==> src/rtl/cpu_cg_pkg.sv <==
// Shared types and bin-layout constants for the CPU instruction-stream coverage collector.
// The bitmap is packed low to high as instr, mode, resource, addr quadrant, then instr x mode cross.
package cpu_cg_pkg;

  typedef enum logic [2:0] {
    INSTR_NOP   = 3'd0,
    INSTR_LOAD  = 3'd1,
    INSTR_STORE = 3'd2,
    INSTR_ADD   = 3'd3,
    INSTR_SUB   = 3'd4,
    INSTR_AND   = 3'd5,
    INSTR_OR    = 3'd6,
    INSTR_JMP   = 3'd7
  } instr_e;

  typedef enum logic [1:0] {
    MODE_FETCH     = 2'd0,
    MODE_DECODE    = 2'd1,
    MODE_EXECUTE   = 2'd2,
    MODE_WRITEBACK = 2'd3
  } mode_e;

  typedef enum logic [1:0] {
    RES_REG = 2'd0,
    RES_MEM = 2'd1,
    RES_IO  = 2'd2,
    RES_ALU = 2'd3
  } resource_e;

  localparam int NUM_INSTR_BINS = 8;
  localparam int NUM_MODE_BINS  = 4;
  localparam int NUM_RES_BINS   = 4;
  localparam int NUM_ADDR_BINS  = 4;
  localparam int NUM_CROSS_BINS = 32;
  localparam int NUM_BINS       = NUM_INSTR_BINS + NUM_MODE_BINS + NUM_RES_BINS
                                + NUM_ADDR_BINS + NUM_CROSS_BINS;

  localparam int COUNT_W = 6;

  typedef logic [NUM_BINS-1:0] bitmap_t;

  // Exact floor(count*100/52); product fits in 13 bits for count <= 63.
  function automatic logic [7:0] pct_of(input logic [COUNT_W-1:0] count);
    logic [12:0] prod;
    logic [12:0] quot;
    prod = 13'(count) * 13'd100;
    quot = prod / 13'(NUM_BINS);
    return quot[7:0];
  endfunction

endpackage

==> src/rtl/cpu_cg_if.sv <==
// Sampled CPU instruction-stream signals plus the coverage score returned by the collector.
interface cpu_cg_if;
  import cpu_cg_pkg::*;

  logic [15:0] addr;
  instr_e      instr;
  mode_e       mode;
  resource_e   resource;
  logic [15:0] data;

  modport master (output addr, output instr, output mode, output resource, input data);
  modport slave  (input addr, input instr, input mode, input resource, output data);

endinterface

==> src/rtl/cpu_cg_popcount.sv <==
// Combinational population count of the coverage bitmap.
module cg_popcount
  import cpu_cg_pkg::*;
(
  input  bitmap_t            bits,
  output logic [COUNT_W-1:0] count
);

  always_comb begin
    count = '0;
    for (int i = 0; i < NUM_BINS; i++) begin
      count = count + COUNT_W'(bits[i]);
    end
  end

endmodule

==> src/rtl/cpu_cg.sv <==
// Passive functional-coverage collector: sticky hit bitmap over five bin groups,
// reporting {covered count, percentage} one cycle after each sample.
module cpu_cg
  import cpu_cg_pkg::*;
(
  input logic       clk,
  input logic       rst,
  cpu_cg_if.slave   bus
);

  bitmap_t                bitmap_q;
  bitmap_t                bitmap_d;
  bitmap_t                hit;
  logic [COUNT_W-1:0]     count;
  logic [15:0]            data_q;

  logic [NUM_INSTR_BINS-1:0] instr_hit;
  logic [NUM_MODE_BINS-1:0]  mode_hit;
  logic [NUM_RES_BINS-1:0]   res_hit;
  logic [NUM_ADDR_BINS-1:0]  addr_hit;
  logic [NUM_CROSS_BINS-1:0] cross_hit;

  // One-hot per group; cross index is {instr, mode}.
  always_comb begin
    instr_hit = NUM_INSTR_BINS'(1) << bus.instr;
    mode_hit  = NUM_MODE_BINS'(1)  << bus.mode;
    res_hit   = NUM_RES_BINS'(1)   << bus.resource;
    addr_hit  = NUM_ADDR_BINS'(1)  << bus.addr[15:14];
    cross_hit = NUM_CROSS_BINS'(1) << {bus.instr, bus.mode};
    hit       = {cross_hit, addr_hit, res_hit, mode_hit, instr_hit};
    bitmap_d  = bitmap_q | hit;
  end

  cg_popcount u_popcount (
    .bits  (bitmap_d),
    .count (count)
  );

  always_ff @(posedge clk) begin
    if (rst) begin
      bitmap_q <= '0;
      data_q   <= '0;
    end else begin
      bitmap_q <= bitmap_d;
      data_q   <= {2'b00, count, pct_of(count)};
    end
  end

  assign bus.data = data_q;

endmodule

==> src/flat_wrapper.sv <==
// flat-port wrapper written by rule: the top's interface ports become plain ports
module cpu_cg_flat import cpu_cg_pkg::*;
  (clk, rst, bus_addr, bus_instr, bus_mode, bus_resource, bus_data);
  cpu_cg_if bus_i ();
  input logic clk;
  input logic rst;
  input wire logic [$bits(bus_i.addr)-1:0] bus_addr;
  input wire logic [$bits(bus_i.instr)-1:0] bus_instr;
  input wire logic [$bits(bus_i.mode)-1:0] bus_mode;
  input wire logic [$bits(bus_i.resource)-1:0] bus_resource;
  output wire logic [$bits(bus_i.data)-1:0] bus_data;
  assign bus_i.addr = bus_addr;
  assign bus_i.instr = bus_instr;
  assign bus_i.mode = bus_mode;
  assign bus_i.resource = bus_resource;
  assign bus_data = bus_i.data;
  cpu_cg u_core (.clk(clk), .rst(rst), .bus(bus_i));
endmodule
==> config.mk <==
export PLATFORM = ihp-sg13g2
export DESIGN_NAME = cpu_cg_flat
export DESIGN_NICKNAME = d
export VERILOG_FILES = /design/src/rtl/cpu_cg_pkg.sv /design/src/rtl/cpu_cg_if.sv /design/src/rtl/cpu_cg_popcount.sv /design/src/rtl/cpu_cg.sv /design/src/flat_wrapper.sv
export SDC_FILE = /design/constraint.sdc
export NUM_CORES = 1
export LEC_CHECK = 0
export BUFFER_PORTS_ARGS = -buffer_cell sg13g2_buf_4
export CAP_MARGIN = 40
export CORE_MARGIN = 22
export CORE_UTILIZATION = 60
export CTS_BUF_LIST = sg13g2_buf_4 sg13g2_buf_8 sg13g2_buf_16
export DETAILED_ROUTE_END_ITERATION = 7
export GPL_TIMING_DRIVEN = 0
export PLACE_DENSITY = 0.8
export SKIP_CTS_REPAIR_TIMING = 1
export SLEW_MARGIN = 20
export SYNTH_ARGS = -nofsm -noshare
export SYNTH_HDL_FRONTEND = slang
export SYNTH_SLANG_ARGS = --single-unit
==> constraint.sdc <==
create_clock -name clk -period 7.4 [get_ports clk]
set_input_delay 1.11 -clock clk [delete_from_list [all_inputs] [get_ports clk]]
set_output_delay 1.11 -clock clk [all_outputs]
set_load 0.02 [all_outputs]
==> results.yml, run 1 <==
outcome:
  status: "finished with violations"
  violations: "max-fanout violations"
logic_synthesis:
  ys_seq_elements: 65
  synth.area.top_cells: "dfrbpq_1 (24%), xnor2_1 (6.8%), a21oi_1 (6.2%)"
  synthCells: 1067
  yosys.area.top_type: "dfrbpq_1"
  yosys_warnings: 1
  ys.flop_type: "dfrbpq_1"
  ys_seq_area_share_pct: 24.0
  synth_top_area_share_pct: 24.0
  synth_cell_types: 39
  syn_area_um2: 13300
  avgSynthCellArea_um2: 12.5
clocking:
  tritoncts: "built"
  clkTransAtPathRegs_ps: 30
  clockBufferDepth: 2
  cts_inserted_buffers: 17
  htree_levels: 4
  clk_latency_ps: 300
  clock-root-buffer: "buf_8"
  cts.sinks: 65
critical_path:
  worst-setup-path-type: "input port to register"
  cp.required_ps: 7550
  crit_path_end_kind: "register"
  rrSetupSlack_ps: 1130
  cp_max_fo: 8
  path_buf_inv: 22
  cp_common_cell: "buf_2"
  cpPeakStageDelay_ps: 240
  cpMaxStageDelayCell: "xnor2_1"
  arrival_ps: 7360
  path_delay_family: "buffers and inverters"
  cp-start-kind: "input port"
finish:
  fin_nets: 1346
  antennaDiodeCount: 0
  drive_gt1_share_pct: 13.3
  syn_to_final_growth_pct: 23.0
  fillCellCount: 1068
global_route:
  grt_pass1_vias: 7675
  antenna_found_initial: 0
  grt_first_pass_wirelength_um: 47200
  grt_max_degree: 17
  overflow: 0
  grt_usage_pct: 10.9
floorplan:
  initial_core_util_pct: 60.8
  die_w_um: 193
  dieArea_um2: 37200
  io_pins: 41
  dieHeight_um: 193
  core_area_um2: 21900
  taps: 0
  fp-row-count: 39
detailed_routing:
  firstDrtPassIters: 4
  drc: 0
  ant_nets: 0
  wl_per_cell_um: 23.6
  drt-vias-per-instance: 6.40
  num_vias: 8544
  finalWirelength_um: 31400
  drt-initial-drc-count: 596
place:
  portBuffers: 20
  place.gp.congestion: 0.493
  dp_hpwl_um: 23200
timing:
  hold_violations: 0
  setup_viol: 0
  drv_fanout: 1
  slew_headroom_pct: 87.3
  finClkSkew_ps: 15.6
  min_period_ps: 7200
  fin_crit_sh_pct: 97.4
  finalSetupTns_ps: 0
  slew_violations: 0
  max_freq_mhz: 139
  tightestPinTransition_ps: 318
run:
  drv_cap: 0
worst_hold_path:
  min_path_type: "register to register"
[tightest hold or removal path, cell delays in order (launching register included)]
cell	delay (ps)
dfrbpq_1	170
a21oi_1	40
nor2_1	30
[logic make-up (layout without fill, tap and decap cells)]
logic type             Yosys count  in the layout  share of synthesized area, %
XOR/XNOR                        79             79                          8.63
buffers and inverters          138            339                          9.10
flip-flops                      65             65                          24.0
AND/OR/NAND/NOR                477            477                          32.8
AO/OA/AOI/OAI                  288            288                          23.0
other                            2             68                         0.109
multiplexers                    18             18                          2.46
[registers in the layout, indices dropped and copies added, names as in the netlist]
| register | cells |
|---|---|
| u_core.bus.data | 13 |
| u_core.bitmap_q | 52 |
[cell usage after synthesis, drive strengths merged (8+ instances only)]
| cell type | n |
|---|---|
| a21o | 48 |
| a21oi | 92 |
| a221oi | 39 |
| a22oi | 25 |
| and2 | 38 |
| and3 | 15 |
| and4 | 8 |
| buf | 94 |
| dfrbpq | 65 |
| inv | 44 |
| mux2 | 18 |
| nand2 | 69 |
| nand2b | 22 |
| nand3 | 55 |
| nand3b | 10 |
| nor2 | 111 |
| nor2b | 36 |
| nor3 | 40 |
| nor4 | 28 |
| o21ai | 84 |
| or2 | 17 |
| or3 | 16 |
| or4 | 9 |
| xnor2 | 62 |
| xor2 | 17 |
[per-layer routing]
layer / wire [um] / up-vias / GRT usage, %
Metal1: - / 4244 / -
Metal5: 50 / - / 0.0477
Metal3: 13600 / 348 / 17.2
Metal2: 16100 / 3943 / 27.0
Metal4: 1690 / 9 / 0.293
[layout make-up]
type / count / area (um^2) / share of cell area [%]
multi-input combinational: 862 / 9140 / 55.9
clock buffer: 17 / 749 / 4.58
clock inverter: 15 / 81.6 / 0.499
tie: 68 / 494 / 3.02
inverter: 44 / 243 / 1.49
sequential: 65 / 3180 / 19.5
buffer: 92 / 960 / 5.87
timing repair buffer: 171 / 1500 / 9.14
[worst paths after layout]
path	from	end	cells after the start
min reg2reg	u_core.bitmap_q[45]$_SDFF_PP0_	u_core.bitmap_q[45]$_SDFF_PP0_	2
max	bus_mode[0]	u_core.bus.data[0]$_SDFF_PP0_	52
max reg2reg	u_core.bitmap_q[17]$_SDFF_PP0_	u_core.bus.data[0]$_SDFF_PP0_	47
min	u_core.bitmap_q[45]$_SDFF_PP0_	u_core.bitmap_q[45]$_SDFF_PP0_	2
[cell usage in the layout, fill, tap and decap left out, types with 3 or more instances in the layout]
| cell type | n |
|---|---|
| buf_4 | 44 |
| nor2b_1 | 34 |
| a21o_1 | 44 |
| and2_1 | 38 |
| nand3_1 | 55 |
| buf_2 | 53 |
| mux2_1 | 18 |
| nor3_1 | 34 |
| buf_8 | 9 |
| nor4_1 | 15 |
| nand3b_1 | 10 |
| buf_1 | 158 |
| nand2_2 | 7 |
| or2_1 | 17 |
| and3_1 | 14 |
| xor2_1 | 17 |
| tiehi | 65 |
| a221oi_1 | 39 |
| or4_1 | 9 |
| a22oi_1 | 25 |
| nor3_2 | 6 |
| and4_1 | 8 |
| nor2_2 | 6 |
| tielo | 3 |
| nand2_1 | 62 |
| buf_16 | 16 |
| or3_1 | 16 |
| o21ai_1 | 84 |
| a21oi_2 | 13 |
| a21oi_1 | 79 |
| a21o_2 | 4 |
| xnor2_1 | 62 |
| dfrbpq_1 | 65 |
| inv_1 | 57 |
| nor4_2 | 13 |
| nand2b_1 | 20 |
| nor2_1 | 105 |
| nand4_1 | 3 |
[per-stage QoR]
step | utilization, % | setup slack (ps) | hold WS (ps) | instance area [um^2] | cells
detailed placement | 65.7 | -924 | 276 | 14400 | 1195
finish | 74.8 | 196 | 280 | 16400 | 1334
global route | 74.8 | -155 | 297 | 16400 | 1334
floorplan | - | 1290 | 262 | 13800 | 1133
CTS | 69.5 | -765 | 284 | 15200 | 1227
global placement | 64.3 | 179 | 271 | 14100 | 1153
Power of run 1 is not shown: default switching activity piles up to over one toggle a cycle in this logic, so the estimate is an artifact.
==> run 2: changes to the inputs <==
- ABC_AREA: unset -> 1
- CTS_BUF_LIST: sg13g2_buf_4 sg13g2_buf_8 sg13g2_buf_16 -> unset
- PLACE_DENSITY: 0.8 -> 0.81
==> run 2 against run 1 <==
Global-route usage fell by 2.3 points. Critical path depth rose by 10. Setup slack improved by 260 ps. First-iteration DRC count fell by 55%. The flow still finishes with violations (max-fanout violations). Fmax rose by 3.7%. Critical endpoint unchanged. Critical path type unchanged. Largest cell class unchanged. Cell area fell by 25%.
==> results.yml, run 2 <==
logic_synthesis:
  synth_cell_types: 32
  yosys.area.top_type: "dfrbpq_1"
  synth.top_cells.by_count: "nand3_1 (134), nand2_1 (133), inv_1 (113), nor2_1 (107), nand2_2 (78)"
  synth.area.top_cells: "dfrbpq_1 (30%), nand3_1 (12%), nand2_1 (9.1%)"
  synth.most_common_cell: "nand3_1"
  ys_seq_area_share_pct: 30.2
  ys_seq_elements: 65
  ys.flop_type: "dfrbpq_1"
  syn_area_um2: 10600
  synth_top_area_share_pct: 30.2
  avgSynthCellArea_um2: 11.8
  yosys_warnings: 1
  synthCells: 894
global_route:
  antenna_found_initial: 0
  grt_pass1_vias: 5519
  grt_max_degree: 17
  grt_first_pass_wirelength_um: 31400
  grt_usage_pct: 8.59
  overflow: 0
outcome:
  status: "finished with violations"
  violations: "max-fanout violations"
timing:
  fin_crit_sh_pct: 93.9
  drv_fanout: 1
  hold_violations: 0
  min_period_ps: 6950
  max_freq_mhz: 144
  timing.final.ws_setup_ps: 453
  tightestPinTransition_ps: 306
  slew_headroom_pct: 87.8
  finClkSkew_ps: 5.21
  slew_violations: 0
  whs_ps: 299
  finalSetupTns_ps: 0
  setup_viol: 0
floorplan:
  initial_core_util_pct: 62.0
  dieArea_um2: 31200
  dieHeight_um: 177
  fp-row-count: 34
  core_area_um2: 17000
  taps: 0
  die_w_um: 177
  io_pins: 41
worst_hold_path:
  min_path_type: "register to register"
critical_path:
  cp_common_cell: "nand2_2"
  cp_max_fo: 8
  crit_path_end_kind: "register"
  cp-start-kind: "input port"
  cp.required_ps: 7610
  cpMaxStageDelayCell: "xnor2_1"
  cpPeakStageDelay_ps: 190
  worst-setup-path-type: "input port to register"
  arrival_ps: 7160
place:
  place.gp.congestion: 0.474
  pre_cts_ws_ps: -127
  dp_hpwl_um: 15600
  portBuffers: 21
  post-place-cells: 991
finish:
  fillCellCount: 866
  final_cell_mix: "nand3_1 (134), nand2_1 (129), inv_1 (128), nor2_1 (103), nand2_2 (82)"
  top_register: "u_core.bitmap_q"
  regArea_um2: 3180
  fin_nets: 1079
  layout_commonest_cell: "nand3_1"
  multi_input_comb_area_um2: 6430
  syn_to_final_growth_pct: 16.9
  antennaDiodeCount: 0
  instances_no_fill: 1067
  largest_register_ffs: 52
  drive_gt1_share_pct: 18.9
clocking:
  cts.sinks: 65
  htree_levels: 4
  clkTransAtPathRegs_ps: 40
  clock-root-buffer: "buf_4"
  tritoncts: "built"
  clk_latency_ps: 330
  cts_inserted_buffers: 17
  clockBufferDepth: 2
detailed_routing:
  drc: 0
  num_vias: 5743
  dr_wl_metal3_um: 9020
  ant_nets: 0
  drt-initial-drc-count: 266
  firstDrtPassIters: 4
  wl_per_cell_um: 18.8
  top_layer_used: "Metal5"
  wl_metal2_um: 10300
  dr_wl_metal4_um: 763
  finalWirelength_um: 20100
  drt-vias-per-instance: 5.38
run:
  drv_cap: 0
-- run 2: worst max-delay path, delay by kind of cell --
kind	cells	cell delay, ps
buffers and inverters	10	950
AO/OA/AOI/OAI	4	370
AND/OR/NAND/NOR	39	3240
XOR/XNOR	9	1470
-- run 2: metal layers --
metal	GRT usage, %	vias up
Metal4	0	2
Metal5	0	-
Metal1	-	3136
Metal2	20.4	2464
Metal3	14.6	141
-- run 2: worst paths after layout --
path | start | endpoint | slack, ps | depth (start not counted)
max reg2reg | u_core.bitmap_q[13]$_SDFF_PP0_ | u_core.bus.data[0]$_SDFF_PP0_ | 1350 | 60
min | u_core.bitmap_q[22]$_SDFF_PP0_ | u_core.bitmap_q[22]$_SDFF_PP0_ | 300 | 2
max | bus_instr[2] | u_core.bus.data[0]$_SDFF_PP0_ | 450 | 62
min reg2reg | u_core.bitmap_q[22]$_SDFF_PP0_ | u_core.bitmap_q[22]$_SDFF_PP0_ | 300 | 2
-- run 2: final cells by class --
cell class	instances	area share (%)
Multi-Input combinational cell	679	52.2
Sequential cell	65	25.8
Inverter	131	6.13
Timing Repair Buffer	75	6.03
Tie cell	68	4.00
Clock buffer	17	3.18
Buffer	17	2.03
Clock inverter	15	0.662
-- run 2: cell families (layout without fill, tap and decap cells) --
logic type | Yosys count | count (layout) | share of synthesized area (%)
AND/OR/NAND/NOR | 514 | 514 | 42.1
buffers and inverters | 148 | 255 | 9.54
AO/OA/AOI/OAI | 100 | 100 | 9.08
XOR/XNOR | 65 | 65 | 8.94
flip-flops | 65 | 65 | 30.2
other | 2 | 68 | 0.138
-- run 2: stage by stage --
step                      utilization, %  cell area (um^2)
after floorplan                        -             11000
after global routing                72.5             12300
after global placement              66.6             11300
final                               72.5             12300
after detailed placement            67.0             11400
after CTS                           69.8             11900
Power of run 2 is left out for the same reason.
==> run 3: changes to the inputs <==
- CORE_MARGIN: 22 -> 20
- SYNTH_HIERARCHICAL: unset -> 1
==> run 3 against run 2 <==
Fmax down 3.8%. Sequential share of layout area grew 0.080 points. Non-clock buffer count is 59 higher. Register-to-register slack got worse by 90 ps. Setup slack worse by 270 ps. Routed wire length about the same. Global-route usage barely moved. The flow still finishes with violations (max-fanout violations). Clock skew grew 2.7 ps. Critical endpoint is now u_core/bus.data[0]$_SDFF_PP0_.
==> results.yml, run 3 <==
floorplan:
  io_pins: 41
  dieArea_um2: 28600
  core_area_um2: 16000
  taps: 0
  fp-row-count: 33
  dieHeight_um: 169
  initial_core_util_pct: 62.3
  die_w_um: 169
outcome:
  status: "finished with violations"
  violations: "max-fanout violations"
finish:
  antennaDiodeCount: 0
  syn_to_final_growth_pct: 23.0
  fillCellCount: 742
  fin_nets: 1119
  largest_register_ffs: 52
  top_register: "u_core/bitmap_q"
  drive_gt1_share_pct: 13.2
  layout_commonest_cell: "nand2_1"
  fin_area_um2: 12300
  final_cell_mix: "nand2_1 (199), inv_1 (174), buf_1 (107), nand3_1 (98), a21oi_1 (88)"
detailed_routing:
  num_vias: 5910
  wl_per_cell_um: 18.1
  drt-initial-drc-count: 307
  firstDrtPassIters: 4
  drc: 0
  drt-vias-per-instance: 5.34
  ant_nets: 0
  finalWirelength_um: 20100
logic_synthesis:
  synth_top_area_share_pct: 31.9
  ys_seq_area_share_pct: 31.9
  synth_cell_types: 28
  synth.area.top_cells: "dfrbpq_1 (32%), nand2_1 (16%), inv_1 (8.9%)"
  yosys.area.top_type: "dfrbpq_1"
  synth.most_common_cell: "nand2_1"
  syn_area_um2: 10000
  yosys_warnings: 5
  synth.top_cells.by_count: "nand2_1 (217), inv_1 (164), nand3_1 (98), a21oi_1 (93), dfrbpq_1 (65)"
  avgSynthCellArea_um2: 11.4
  ys.flop_type: "dfrbpq_1"
  synthCells: 880
  ys_seq_elements: 65
clocking:
  htree_levels: 4
  clock-root-buffer: "buf_4"
  cts_inserted_buffers: 17
  clkTransAtPathRegs_ps: 40
  tritoncts: "built"
  clk_latency_ps: 340
  cts.sinks: 65
  clockBufferDepth: 2
critical_path:
  cpPeakStageDelay_ps: 200
  cp_common_cell: "buf_1"
  arrival_ps: 7440
  cpMaxStageDelayCell: "o21ai_1"
  crit_path_end_kind: "register"
  path_buf_inv: 36
  cp_max_fo: 6
  cp-start-kind: "input port"
  cp.required_ps: 7620
  path_delay_family: "simple AND/OR/NAND/NOR gates"
  rrSetupSlack_ps: 1260
  worst-setup-path-type: "input port to register"
global_route:
  grt_first_pass_wirelength_um: 28800
  grt_pass1_vias: 5099
  antenna_found_initial: 0
  grt_usage_pct: 8.56
  grt_max_degree: 17
  overflow: 0
timing:
  fin_crit_sh_pct: 97.6
  setup_viol: 0
  drv_fanout: 1
  finClkSkew_ps: 7.93
  timing.final.ws_setup_ps: 179
  slew_violations: 0
  hold_violations: 0
  slew_headroom_pct: 91.0
  max_freq_mhz: 138
  tightestPinTransition_ps: 226
  min_period_ps: 7220
place:
  place.gp.congestion: 0.476
  placed_area_um2: 10900
  dp_hpwl_um: 13900
  portBuffers: 22
  pre_cts_ws_ps: -301
run:
  drv_cap: 0
worst_hold_path:
  min_path_type: "register to register"
==> run 3: worst paths after layout <==
kind,from,to,cells past startpoint
worst max register to register,u_core/bitmap_q[1]$_SDFF_PP0_,u_core/bus.data[0]$_SDFF_PP0_,69
worst min register to register,u_core/bitmap_q[3]$_SDFF_PP0_,u_core/bitmap_q[3]$_SDFF_PP0_,2
worst max-delay path,bus_instr[1],u_core/bus.data[0]$_SDFF_PP0_,77
worst min-delay path,u_core/bitmap_q[3]$_SDFF_PP0_,u_core/bitmap_q[3]$_SDFF_PP0_,2
==> run 3: worst min-delay path, cell delays in order, from the launching register on <==
cell and delay, ps:
dfrbpq_1 170, inv_1 40, a21oi_1 60
==> run 3: per-stage QoR <==
stage	setup TNS [ps]	cells	hold slack, ps	utilization, %
after floorplan	0	946	278	-
after global placement	-288	968	288	67.3
after detailed placement	-484	986	292	68.1
after CTS	-23.1	1018	302	71.0
after global routing	-606	1107	317	76.6
final	0	1107	299	76.6
==> run 3: area by class of cell <==
cell class                      instances  area (um^2)  share of cell area [%]
Inverter                              170          960                    7.80
Tie cell                               68          494                    4.01
Clock buffer                           17          392                    3.19
Multi-Input combinational cell        621         5810                    47.2
Timing Repair Buffer                  131         1210                    9.81
Sequential cell                        65         3180                    25.9
Clock inverter                         15         81.6                   0.664
Buffer                                 20          174                    1.42
==> run 3: routing by layer <==
| metal | GRT usage, % | vias up | wire (um) |
|---|---|---|---|
| Metal1 | - | 3128 | - |
| Metal2 | 22.2 | 2550 | 10600 |
| Metal3 | 13.1 | 230 | 8090 |
| Metal4 | 0 | 2 | 1350 |
| Metal5 | 0 | - | 12 |
==> run 3: logic make-up after synthesis <==
kind of cell           count (synthesis)  share of synthesized area [%]
AO/OA/AOI/OAI                        115                           10.9
flip-flops                            65                           31.9
AND/OR/NAND/NOR                      434                           35.3
buffers and inverters                192                           11.3
other                                  2                          0.145
XOR/XNOR                              72                           10.5
Power of run 3 is left out for the same reason.
